==> src/rtl/line_mem_initiator.sv <==
// Line-memory initiator: optional victim writeback, then line fill,
// with per-transaction response timeout and writeback-to-fill gap.
module line_mem_initiator #(
  parameter int GAP_CYCLES = 1,
  parameter int TIMEOUT    = 1023
) (
  input  logic         clk,
  input  logic         rst,
  input  logic         req_valid,
  output logic         req_ready,
  input  logic         req_dirty,
  input  logic [15:0]  req_fill_addr,
  input  logic [15:0]  req_wb_addr,
  input  logic [127:0] req_wb_data,
  output logic         done,
  output logic         err,
  output logic [127:0] fill_data,
  output logic         mem_read,
  output logic         mem_write,
  output logic [15:0]  mem_address,
  output logic [127:0] mem_wdata,
  input  logic         mem_resp,
  input  logic [127:0] mem_rdata
);

  localparam logic [2:0] S_IDLE  = 3'd0;
  localparam logic [2:0] S_WB    = 3'd1;
  localparam logic [2:0] S_GAP   = 3'd2;
  localparam logic [2:0] S_FILL  = 3'd3;
  localparam logic [2:0] S_DONE  = 3'd4;
  localparam logic [2:0] S_ABORT = 3'd5;

  localparam logic [3:0]  GAP_LAST  = 4'(GAP_CYCLES - 1);
  localparam logic [3:0]  ABT_LAST  = 4'(GAP_CYCLES);
  localparam logic [15:0] WAIT_LAST = 16'(TIMEOUT - 1);
  localparam bit          TMO_EN    = (TIMEOUT != 0);

  logic [2:0]  r_state;
  logic [2:0]  w_nxt;
  logic [3:0]  r_gap;
  logic [15:0] r_wait;
  logic [11:0] r_fill_line;
  logic        w_tmo;
  logic        w_unused;

  assign w_unused = ^{req_fill_addr[3:0], req_wb_addr[3:0]};

  // A response on the terminal count wins over the abort.
  assign w_tmo = TMO_EN && !mem_resp && (r_wait == WAIT_LAST);

  always_comb begin
    w_nxt = r_state;
    unique case (r_state)
      S_IDLE:  if (req_valid) w_nxt = req_dirty ? S_WB : S_FILL;
      S_WB: begin
        if (mem_resp)   w_nxt = S_GAP;
        else if (w_tmo) w_nxt = S_ABORT;
      end
      S_GAP:   if (r_gap == GAP_LAST) w_nxt = S_FILL;
      S_FILL: begin
        if (mem_resp)   w_nxt = S_DONE;
        else if (w_tmo) w_nxt = S_ABORT;
      end
      S_DONE:  w_nxt = S_IDLE;
      S_ABORT: if (r_gap == ABT_LAST) w_nxt = S_DONE;
      default: w_nxt = S_IDLE;
    endcase
  end

  always_ff @(posedge clk or posedge rst) begin
    if (rst) begin
      r_state <= S_IDLE;
      r_gap   <= '0;
      r_wait  <= '0;
    end else begin
      r_state <= w_nxt;
      if (r_state != w_nxt) begin
        r_gap  <= '0;
        r_wait <= '0;
      end else begin
        r_gap  <= r_gap + 4'd1;
        r_wait <= r_wait + 16'd1;
      end
    end
  end

  // Outputs are registered from the next state, so they track it Moore-style.
  always_ff @(posedge clk or posedge rst) begin
    if (rst) begin
      req_ready <= 1'b1;
      done      <= 1'b0;
      err       <= 1'b0;
      mem_read  <= 1'b0;
      mem_write <= 1'b0;
    end else begin
      req_ready <= (w_nxt == S_IDLE);
      done      <= (w_nxt == S_DONE);
      err       <= (w_nxt == S_DONE) && (r_state == S_ABORT);
      mem_read  <= (w_nxt == S_FILL);
      mem_write <= (w_nxt == S_WB);
    end
  end

  always_ff @(posedge clk or posedge rst) begin
    if (rst) begin
      r_fill_line <= '0;
      mem_address <= '0;
      mem_wdata   <= '0;
      fill_data   <= '0;
    end else begin
      if (r_state == S_IDLE && req_valid) begin
        r_fill_line <= req_fill_addr[15:4];
        if (req_dirty) begin
          mem_address <= {req_wb_addr[15:4], 4'h0};
          mem_wdata   <= req_wb_data;
        end else begin
          mem_address <= {req_fill_addr[15:4], 4'h0};
        end
      end else if (r_state == S_GAP && w_nxt == S_FILL) begin
        mem_address <= {r_fill_line, 4'h0};
      end
      if (r_state == S_FILL && mem_resp) fill_data <= mem_rdata;
    end
  end

endmodule

==> config.mk <==
export PLATFORM = ihp-sg13g2
export DESIGN_NAME = line_mem_initiator
export DESIGN_NICKNAME = d
export VERILOG_FILES = /design/src/rtl/line_mem_initiator.sv
export SDC_FILE = /design/constraint.sdc
export NUM_CORES = 1
export LEC_CHECK = 0
export BUFFER_PORTS_ARGS = -buffer_cell sg13g2_buf_1
export CORE_MARGIN = 25
export CORE_UTILIZATION = 49
export CTS_CLUSTER_SIZE = 6
export DETAILED_ROUTE_END_ITERATION = 7
export GPL_TIMING_DRIVEN = 0
export PLACE_DENSITY = 0.85
export SLEW_MARGIN = 10
export SYNTH_ARGS = -nofsm -noshare
export SYNTH_HDL_FRONTEND = slang
export SYNTH_SLANG_ARGS = --single-unit
==> constraint.sdc <==
create_clock -name clk -period 7.65 [get_ports clk]
set_input_delay 0.3825 -clock clk [delete_from_list [all_inputs] [get_ports clk]]
set_output_delay 0.3825 -clock clk [all_outputs]
set_load 0.05 [all_outputs]
# --- Word-level counts from Yosys, hierarchy flattened ---
# Index checks and enable logic that the tools add are counted.
totals:
  register_bits: 312
  latchBits: 0
  ram_bits: 0
  romBits: 0
  input_bits: 293
  out_inout_bits: 277
  elab_cells: 48
  mem_count: 0
op_classes:
  n_addsub: 2
  mul: 0
  div_mod_pow: 0
  n_lt_le_gt_ge: 0
  n_eq_ne: 10
  n_shift: 0
  n_mux: 13
  bitwise_logic: 0
  n_reduce_logical: 11
ops:
  columns: ["op", "n"]
  rows:
  - ["two-way mux 16 bit", 4]
  - ["two-way mux 3 bit", 6]
  - ["adder 16 x 1 -> 16 bit, second input constant", 1]
  - ["== test 16 x 10 -> 1 bit, second input constant", 1]
  - ["one-hot mux 3 bit (5 select lines)", 1]
  - ["== test 3 x 2 -> 1 bit, second input constant", 3]
  - ["== test 3 x 1 -> 1 bit, second input constant", 2]
  - ["== test 3 bit, second input constant", 2]
  - ["logical NOT 3 bit", 2]
  - ["logical AND 1 bit", 5]
  - ["adder 4 x 1 -> 4 bit, second input constant", 1]
  - ["== test 4 x 1 -> 1 bit, second input constant", 1]
  - ["logical NOT 4 bit", 1]
  - ["two-way mux 4 bit", 1]
  - ["!= test 3 bit", 1]
  - ["two-way mux 2 bit", 1]
  - ["AND reduction 2 bit", 1]
  - ["nonzero test 2 bit", 1]
  - ["logical NOT 1 bit", 1]

# --- Depth between registers and ports, before layout ---
# Gate-level depths: netlist (run 1).
logic_depth:
  ltp_word: 9
  depth_mapped: 9

# --- Worst setup path before layout (run 1) ---
# Ideal clock, no wire load.
synth_timing:
  path_kind: "input to register"
  start: "input port req_valid"
  end: "register mem_address[10]"
  arrival_ns: 1.048
  required_ns: 7.527
  path_slack_ns: 6.479
  cell_stages: 7
  path_cell_list: "nand2b_1 > or2_1 > buf_4 > o21ai_1 > buf_4 > buf_8 > mux2_1"
synth_between:
  elab_chain_cells: 5
  elab_cells_between_ends: 7
  classes_between: "1 x eq/ne; 3 x mux; 3 x reduce/logical"
synth_lines:
  columns: ["element", "line_no", "text"]
  rows:
  - ["start: declaration", "9", "input logic req_valid,"]
  - ["two-way mux 3 bit", "54", "S_IDLE: if (req_valid) w_nxt = req_dirty ? S_WB : S_FILL;"]
  - ["one-hot mux 3 bit (5 select lines)", "53", "unique case (r_state)"]
  - ["== test 3 x 2 -> 1 bit", "119", "end else if (r_state == S_GAP && w_nxt == S_FILL) begin"]
  - ["logical AND 1 bit", "119", null]
  - ["nonzero test 2 bit (no source line)", null, null]
  - ["end signal: assignment", "114", "mem_address <= {req_wb_addr[15:4], 4'h0};"]
  - ["end signal: assignment", "117", "mem_address <= {req_fill_addr[15:4], 4'h0};"]
  - ["end signal: assignment", "120", "mem_address <= {r_fill_line, 4'h0};"]
  - ["end: declaration", "20", "output logic [15:0] mem_address,"]
# Several ways; a longest one is shown, not always the timed one.
# A chain may end at the register's enable or synchronous reset.

# --- Worst setup path after layout (run 1) ---
layout_timing:
  start: "register r_state[0]"
  end: "register fill_data[11]"
layout_between:
  elab_chain_cells: 2
layout_lines:
  columns: ["element", "line_no", "text"]
  rows:
  - ["start: declaration", "38", "logic [2:0] r_state;"]
  - ["start signal: assignment", "76", "r_state <= w_nxt;"]
  - ["== test 3 x 2 -> 1 bit", "122", "if (r_state == S_FILL && mem_resp) fill_data <= mem_rdata;"]
  - ["logical AND 1 bit", "122", null]
  - ["end signal: assignment", "122", null]
  - ["end: declaration", "17", "output logic [127:0] fill_data,"]
# Every way passes these cells.

==> results.json, run 1 <==
{
  "areaGrowthSynthToFinish_pct": 33.22,
  "rsz0062_at_grt": "no",
  "hold_buffers": 0,
  "synth_seq_cells": 308,
  "drive_above_1_share": 0.07768,
  "numCtsBuffers": 61,
  "antenna_found_initial": 0,
  "use_metal2": 0.2851,
  "netlist_area_mm2": 0.02263,
  "drc_errors": 0,
  "layout_common_cells": "659 x buf_1, 308 x dfrbpq_1, 268 x mux2_1, 56 x buf_16, 43 x buf_8",
  "num_tap_cells": 0,
  "grt_pass1_wl_mm": 85.87,
  "drtIter0Drc": 536,
  "grt_max_degree": 9,
  "critPathLaunchType": "flop",
  "cts.sinks": 308,
  "final_common_cell": "buf_1",
  "synth_comb_area_leader": "multiplexers",
  "metal4_usage": 0.004780,
  "fin_crit_sh": 0.2471,
  "hold_class": "input pin to flop",
  "crit_required_ns": 7.85,
  "cts_max_path_buffers": 3,
  "die_area_mm2": 0.07016,
  "synth_xor_area_frac": 0.01155,
  "syn_area_per_cell_um2": 27.90,
  "synth_ff_type": "dfrbpq_1",
  "root_buffer": "buf_8",
  "crit_type": "flop to flop",
  "placement_rows": 56,
  "top_usage_layer": "Metal2",
  "muxShareOfSynthArea": 0.2149,
  "cap_violations": 0,
  "fin_nets": 1822,
  "pre_cts_ws_ns": 5.652,
  "worstMarginPinSlew_ns": 0.4393,
  "clk_pin_slew_ns": 0.02,
  "hpwl_mm": 51.01,
  "final-hold-violation-count": 0,
  "grt_overflow_total": 0,
  "synth_simple_gate_area_share": 0.04050,
  "cp.arrival_ns": 2.09,
  "core_area_mm2": 0.04532,
  "clk_latency_ns": 0.32,
  "wl_per_cell_um": 40.50,
  "cts_tree": "built",
  "viasPerCell": 5.975,
  "synth_compound_area_frac": 0.01804,
  "dpl-instance-area_mm2": 0.02738,
  "fin_ws_ns": 5.759,
  "via_count": 9154,
  "drv_fanout": 0,
  "post-cts-setup-buffer-count": 0,
  "die-height_um": 264.9,
  "htree_levels": 3,
  "status": "completed",
  "finalWorstPathRequiredPeriod_ns": 1.891,
  "synthCells": 811,
  "power_density_mw_per_mm2": 258.4,
  "finalInstanceArea_mm2": 0.03014,
  "max_freq_mhz": 528.9,
  "yosysSeqAreaShare": 0.6669,
  "start_util": 0.4993,
  "vdd_drop_max_uv": 2548,
  "wirelength_mm": 62.04,
  "die_w_um": 264.9,
  "relSlewSlack": 0.8248,
  "ctsResizeCount": 0,
  "setup_viol": 0,
  "antenna_cells": 0,
  "postRouteAntennaNets": 0,
  "grt_pass1_vias": 9681,
  "yosys_warnings": 1,
  "maxSlewViolCount": 0,
  "endpoint_kind": "flop",
  "grt_use_metal3": 0.1674,
  "drt_pre_antenna_iters": 4,
  "place_congestion": 0.6368,
  "yosys.cell_types.count": 31,
  "fin_setup_tns_ns": 0,
  "track_usage": 0.1111,
  "cp_max_fo": 8,
  "fin_worst_skew_ns": 0.009880,
  "io_buffers": 557,
  "boundaryPins": 570,
  "leakagePower_nw": 1236
}
-- synthesized netlist by cell type, types with 7 or more instances --
master,n,area share
and2_1,13,0.0052
o21ai_1,27,0.011
a21oi_1,15,0.0060
xor2_1,11,0.0071
inv_1,17,0.0041
buf_8,34,0.035
nand2_1,20,0.0064
dfrbpq_1,308,0.67
nor2_1,28,0.0090
xnor2_1,7,0.0045
buf_2,7,0.0028
buf_1,7,0.0022
mux2_1,268,0.21
nand3_1,8,0.0032
-- report_power, final --
part	internal [W]	switching (W)	total, W
combinational	0.000842	0.00181	0.00265
sequential	0.00323	0.000255	0.00348
clock	0.00114	0.000513	0.00165
-- critical path, stage by stage (launching register included) --
cell      delay (ns)
dfrbpq_1        0.18
buf_8           0.08
nor2b_1         0.14
and3_1          0.14
buf_2           0.10
buf_8           0.09
buf_1           0.36
buf_8           0.18
buf_1           0.25
mux2_1          0.24
-- worst paths after layout --
kind / start / to / slack, ns / cells past startpoint
hold / removal: req_fill_addr[5] / r_fill_line[1] / 0.24 / 3
min in group asynchronous: rst / fill_data[88] / 0.49 / 3
setup / recovery: r_state[0] / fill_data[11] / 5.76 / 9
hold reg to reg: r_fill_line[0] / r_fill_line[0] / 0.29 / 2
setup reg to reg: r_state[0] / fill_data[11] / 5.76 / 9
max in group asynchronous: rst / fill_data[37] / 6.13 / 7
-- state kept, by name, indices dropped and copies added (netlist names) --
register and flops:
r_fill_line 12, mem_write 1, mem_wdata 128, r_gap 4, r_wait 16, fill_data 128
err 1, r_state 3, mem_address 12, req_ready 1, mem_read 1, done 1
-- through the flow --
| step | total power [W] | utilization | instances | hold slack [ns] |
|---|---|---|---|---|
| 3_5_place_dp | 0.006131 | 0.6042 | 1466 | 0.2819 |
| 5_1_grt | 0.008028 | 0.6652 | 1532 | 0.2052 |
| 3_3_place_gp | 0.006092 | 0.5890 | 1371 | 0.2776 |
| 6_report | 0.007788 | 0.6652 | 1532 | 0.2395 |
| 2_1_floorplan | 0.005413 | - | 814 | 0.2665 |
| 4_1_cts | 0.007811 | 0.6652 | 1532 | 0.2113 |
-- routing by layer --
layer   wire (um)  part of all wire  vias up
Metal1          -                 -     4511
Metal2      33800              0.54     4430
Metal3      26420              0.43      211
Metal4       1809             0.029        2
Metal5         16           0.00026        -
-- logic make-up (layout without fill, tap and decap cells) --
| family | count (synthesis) | after routing |
|---|---|---|
| multiplexers | 268 | 268 |
| AO/OA/AOI/OAI | 44 | 44 |
| other | 1 | 4 |
| flip-flops | 308 | 308 |
| XOR/XNOR | 18 | 18 |
| AND/OR/NAND/NOR | 102 | 102 |
| buffers and inverters | 70 | 788 |
-- cell type report --
cell class / count / area (um2)
plain buffers: 53 / 988.8
clock buffers: 65 / 2752
clock inverters: 1 / 10.89
fillers: 1856 / 15170
inverters: 17 / 92.53
multi-input cells: 432 / 6448
flip-flops and latches: 308 / 15090
tie cells: 4 / 29.03
repair buffers: 652 / 4732
Note: power is estimated with default switching activity, not from simulation.
==> run 2: changes to the inputs <==
- ABC_AREA: default -> 1
- CORE_UTILIZATION: 49 -> 44
- PLACE_DENSITY: 0.85 -> 0.81
- clock period: 7.65 -> 1.7 ns (I/O delays scaled with it)
==> results.json, run 2 <==
{
  "status": "completed",
  "synth_seq_cells": 308,
  "fin_nets": 2120,
  "synth.largest_area_cell": "dfrbpq_1",
  "final_common_cell": "buf_1",
  "finalInstanceArea_mm2": 0.03399,
  "wirelength_mm": 74.21,
  "dpl.cell_count": 1493,
  "setup.worst_path.start": "r_state[2]",
  "cp_max_fo": 8,
  "crit_required_ns": 1.89,
  "postRouteAntennaNets": 0,
  "die_w_um": 274.0,
  "clk_latency_ns": 0.33,
  "grt_pass1_vias": 11540,
  "yosysTopAreaCellShare": 0.6837,
  "drtIter0Drc": 786,
  "grt_overflow_total": 0,
  "critPathCapture": "fill_data[61]",
  "htree_levels": 3,
  "cts_max_path_buffers": 3,
  "crit_chain": "inv_1 > nand2_1 > nor2_1 > nand2_1 > buf_1 > buf_2 > buf_2 > buf_1 > buf_2 > mux2_1",
  "antenna_cells": 0,
  "drt-metal2-wl_mm": 41.53,
  "io_buffers": 556,
  "worstMarginPinSlew_ns": 0.2893,
  "placement_rows": 58,
  "cap_violations": 0,
  "clk_pin_slew_ns": 0.03,
  "worst_path_largest_cell_delay_ns": 0.21,
  "die_area_mm2": 0.07506,
  "largestRegisters": "fill_data x128, mem_wdata x128, r_wait x16",
  "cp.arrival_ns": 1.80,
  "synth_ff_type": "dfrbpq_1",
  "viasPerCell": 5.978,
  "fin_crit_sh": 0.9465,
  "max_freq_mhz": 621.5,
  "whs_ns": 0.07962,
  "final_cell_count_no_fill": 1830,
  "power_w": 0.03548,
  "holdCritStartpoint": "req_wb_addr[13]",
  "layout_common_cells": "648 x buf_1, 308 x dfrbpq_1, 268 x dlygate4sd3_1, 256 x mux2_1",
  "dpl-instance-area_mm2": 0.02679,
  "drt_pre_antenna_iters": 4,
  "cp_slowest_cell": "mux2_1",
  "boundaryPins": 570,
  "power_density_mw_per_mm2": 1044,
  "setup_viol": 0,
  "maxSlewViolCount": 0,
  "synth_area_leaders": "dfrbpq_1 68%, mux2_1 21%, nand2_1 1.8%",
  "utilization": 0.6945,
  "syn_area_per_cell_um2": 26.15,
  "yosys-top-cells-count": "308 x dfrbpq_1, 256 x mux2_1, 57 x inv_1, 54 x nand2_1, 30 x nor2_1",
  "track_usage": 0.1245,
  "yosys.cell_types.count": 24,
  "via_count": 10940,
  "crit_type": "flop to flop",
  "critPathLaunchType": "flop",
  "yosysMostFrequentCell": "dfrbpq_1",
  "netlist_area_mm2": 0.02207,
  "r2r_slack_ns": 0.09,
  "die-height_um": 274.0,
  "fin_worst_skew_ns": 0.01400,
  "antenna_found_initial": 0,
  "vdd_drop_max_uv": 10310,
  "finalWorstPathRequiredPeriod_ns": 1.609,
  "nFillCells": 1855,
  "root_buffer": "buf_8",
  "reg2reg_depth": 10,
  "grt_pass1_wl_mm": 104.1,
  "hpwl_mm": 48.38,
  "route.metal3.wl_mm": 29.78,
  "wl_per_cell_um": 40.55,
  "yosys_warnings": 1,
  "place_congestion": 0.6405,
  "numCtsBuffers": 61,
  "synthCells": 844,
  "relSlewSlack": 0.8846,
  "cts.sinks": 308,
  "r2r_start": "r_state[2]",
  "drive_above_1_share": 0.06448,
  "endpoint_kind": "flop",
  "path_common_cell": "buf_2",
  "yosysSeqAreaShare": 0.6837,
  "hold_class": "input pin to flop",
  "drv_fanout": 0,
  "dr_wl_metal4_mm": 2.896,
  "core_area_mm2": 0.04893,
  "cts_tree": "built",
  "grt_max_degree": 9,
  "r2r-end": "fill_data[61]",
  "final-hold-violation-count": 0,
  "num_tap_cells": 0,
  "areaGrowthSynthToFinish_pct": 53.99,
  "leakagePower_nw": 1311,
  "start_util": 0.4510,
  "drc_errors": 0
}
-- run 2: kinds of logic (layout without fill, tap and decap cells) --
| logic type | after synthesis | in the layout | synth area share |
|---|---|---|---|
| buffers and inverters | 102 | 1085 | 0.03486 |
| AND/OR/NAND/NOR | 121 | 121 | 0.04398 |
| other | 1 | 4 | 0.0003288 |
| AO/OA/AOI/OAI | 46 | 46 | 0.02012 |
| multiplexers | 256 | 256 | 0.2105 |
| XOR/XNOR | 10 | 10 | 0.006577 |
| flip-flops | 308 | 308 | 0.6837 |
-- run 2: worst max-delay path: cells and delay by family, from the launching register on --
kind,cells,cell delay [ns]
muxes,1,0.21
and+or+nand+nor,3,0.30
buffers and inverters,6,0.76
DFF,1,0.20
-- run 2: stage by stage --
step,TNS [ns],worst slack (ns)
finish,0,0.09096
global route,-0.001293,-0.001293
CTS,0,0.003075
detailed placement,-4.570,-0.1470
global placement,-141.78,-0.6298
floorplan,0,0.06499
-- run 2: area by class of cell --
class,instances,area [um2],share of cell area
Clock buffer,65,2752,0.08099
Timing Repair Buffer,917,9117,0.2683
Buffer,44,451.8,0.01329
Multi-Input combinational cell,433,6213,0.1828
Sequential cell,308,15090,0.4440
Inverter,58,323.0,0.009503
Clock inverter,1,10.89,0.0003203
Tie cell,4,29.03,0.0008542
-- run 2: how the worst min path moves through the flow --
| stage | cells past startpoint | slack (ns) | to |
|---|---|---|---|
| after floorplan | 2 | 0.19 | r_fill_line[0] |
| after global placement | 3 | 0.26 | r_fill_line[2] |
| after detailed placement | 3 | 0.27 | r_fill_line[11] |
| after CTS | 5 | 0.04 | mem_address[8] |
| after global routing | 5 | 0.06 | mem_address[13] |
| final | 5 | 0.08 | mem_address[13] |
-- run 2: repair_timing --
action | in CTS | in global routing
pin swaps | 0 | 1
endpoints found under the hold margin | 268 | 0
endpoints found under the setup margin | 64 | 137
hold buffers | 268 | 0
setup buffers | 0 | 3
gates resized for setup | 2 | 14
-- run 2: where the power goes --
part | internal, W | total, W | switching [W]
Clock | 0.00514 | 0.00759 | 0.00245
Combinational | 0.00369 | 0.0120 | 0.00836
Sequential | 0.0145 | 0.0158 | 0.00134
Total | 0.0233 | 0.0355 | 0.0121
-- run 2: per-layer routing --
layer	up-vias	part of all wire	GRT usage
Metal4	0	0.039	0.008331
Metal1	5090	-	-
Metal3	371	0.40	0.1743
Metal2	5479	0.56	0.3328
Metal5	-	0	0
==> run 3: changes to the inputs <==
- REMOVE_ABC_BUFFERS: default -> 1
- clock period: 1.7 -> 1.35 ns (I/O delays scaled with it)
==> results.json, run 3 (synthesis results as in run 2) <==
{
  "r2r_start": "r_state[0]",
  "nFillCells": 1743,
  "crit_chain": "nor3_2 > nand2_2 > buf_8 > inv_8 > buf_8 > nand2_2 > buf_8 > buf_16 > buf_16 > buf_2 > a22oi_1 > o21ai_1 > o21ai_1",
  "boundaryPins": 570,
  "pre_cts_ws_ns": -0.7707,
  "via_count": 11300,
  "die-height_um": 274.0,
  "holdCritStartpoint": "req_wb_addr[4]",
  "seqPwrFrac": 0.439,
  "crit_type": "flop to flop",
  "fin_crit_sh": 0.9950,
  "drtIter0Drc": 913,
  "placement_rows": 58,
  "setup.worst_path.start": "r_state[0]",
  "fin_nets": 2131,
  "clk_pin_slew_ns": 0.02,
  "max_freq_mhz": 744.4,
  "final_cell_count_no_fill": 1841,
  "wirelength_mm": 79.48,
  "power.internal_w": 0.02990,
  "clockPowerShare": 0.210,
  "grt_pass1_vias": 11830,
  "wl_per_cell_um": 43.17,
  "root_buffer": "buf_8",
  "largestRegisters": "fill_data x128, mem_wdata x128, r_wait x16",
  "cp_max_fo": 5,
  "num_tap_cells": 0,
  "cts_tree": "built",
  "cp_slowest_cell": "dfrbpq_2",
  "antenna_cells": 0,
  "leakagePower_nw": 1293,
  "hpwl_mm": 48.03,
  "grt_overflow_total": 0,
  "cp.buffers_inverters": 7,
  "io_buffers": 557,
  "worst_path_largest_cell_delay_ns": 0.21,
  "cts_max_path_buffers": 3,
  "endpoint_kind": "flop",
  "viasPerCell": 6.136,
  "switching_share": 0.3457,
  "cp.arrival_ns": 1.54,
  "dpl.cell_count": 1478,
  "rsz0062_at_grt": "yes",
  "htree_levels": 3,
  "drt_pre_antenna_iters": 5,
  "vdd_drop_max_uv": 40070,
  "fin_ws_ns": 0.006700,
  "drv_fanout": 0,
  "fin_setup_tns_ns": 0,
  "setup_viol": 0,
  "drive_above_1_share": 0.07985,
  "die_area_mm2": 0.07506,
  "final-hold-violation-count": 0,
  "clk_latency_ns": 0.33,
  "start_util": 0.4510,
  "track_usage": 0.1322,
  "place_congestion": 0.6289,
  "fin_worst_skew_ns": 0.008196,
  "grt_max_degree": 9,
  "crit_family": "buffers and inverters",
  "multi_input_area_mm2": 0.006265,
  "path_common_cell": "buf_8",
  "hold_class": "input pin to flop",
  "relSlewSlack": 0.8835,
  "p_comb_frac": 0.352,
  "maxSlewViolCount": 0,
  "p_sw_w": 0.01580,
  "cts.sinks": 308,
  "core_area_mm2": 0.04893,
  "postRouteAntennaNets": 0,
  "numCtsBuffers": 61,
  "finalWorstPathRequiredPeriod_ns": 1.343,
  "crit_required_ns": 1.54,
  "critPathLaunchType": "flop",
  "status": "completed",
  "antenna_found_initial": 0,
  "drc_errors": 0,
  "final_common_cell": "buf_1",
  "power_density_mw_per_mm2": 1313,
  "layout_common_cells": "646 x buf_1, 304 x dfrbpq_1, 268 x dlygate4sd3_1, 256 x mux2_1, 68 x buf_16",
  "grt_pass1_wl_mm": 110.5,
  "worstMarginPinSlew_ns": 0.2921,
  "seqCellArea_mm2": 0.01510,
  "cap_violations": 0,
  "die_w_um": 274.0,
  "areaGrowthSynthToFinish_pct": 57.78
}
[run 3: per-stage QoR]
stage | area (um2) | power, W | util | hold WS (ns)
after floorplan | 21640 | 0.03098 | - | 0.1772
after global placement | 25680 | 0.03472 | 0.5248 | 0.2458
after detailed placement | 26540 | 0.03381 | 0.5423 | 0.2476
after CTS | 34120 | 0.04417 | 0.6972 | 0.03562
after global routing | 34820 | 0.04695 | 0.7116 | 0.06321
final | 34820 | 0.04571 | 0.7116 | 0.06820
[run 3: worst paths after layout]
| path | endpoint | slack (ns) | cells past startpoint |
|---|---|---|---|
| min reg2reg | r_gap[0] | 0.28 | 1 |
| max | mem_address[15] | 0.007 | 13 |
| min in group asynchronous | r_gap[3] | 0.27 | 4 |
| min | mem_address[4] | 0.07 | 5 |
| max reg2reg | mem_address[15] | 0.007 | 13 |
| max in group asynchronous | mem_wdata[18] | 0.12 | 8 |
[run 3: worst register-to-register path: stages (launching register included)]
cell and delay (ns):
dfrbpq_2 0.21, nor3_2 0.11, nand2_2 0.09, buf_8 0.10, inv_8 0.02, buf_8 0.06, nand2_2 0.08, buf_8 0.12
buf_16 0.08, buf_16 0.07, buf_2 0.08, a22oi_1 0.07, o21ai_1 0.09, o21ai_1 0.05
[run 3: what timing repair did]
item                                    CTS  global route
gates resized for setup                  94            59
hold endpoints to repair                268             0
hold buffers                            268             0
setup buffers                            10            22
cloned                                    0             0
pin swaps                                 5            17
endpoints found under the setup margin  277           226
[run 3: power by group through the flow]
| stage | registers, W | clock network, W | logic [W] |
|---|---|---|---|
| after floorplan | 0.0262 | 0 | 0.00481 |
| after global routing | 0.0203 | 0.00990 | 0.0167 |
| after detailed placement | 0.0197 | 0 | 0.0141 |
| final | 0.0201 | 0.00958 | 0.0161 |
| after CTS | 0.0197 | 0.00941 | 0.0151 |
| after global placement | 0.0198 | 0 | 0.0149 |
[run 3: cell type report]
class	instances	area share
flip-flops and latches	308	0.4335
multi-input cells	433	0.1799
inverters	58	0.009483
clock buffers	65	0.07904
tie cells	4	0.0008337
clock inverters	1	0.0003126
repair buffers	972	0.2969
[run 3: layer usage]
layer	wire, um	part of all wire	global-route usage	vias up
Metal1	-	-	-	5124
Metal2	42930	0.54	0.3397	5700
Metal3	32650	0.41	0.1953	459
Metal4	3693	0.046	0.008781	14
Metal5	201	0.0025	0.0008138	-
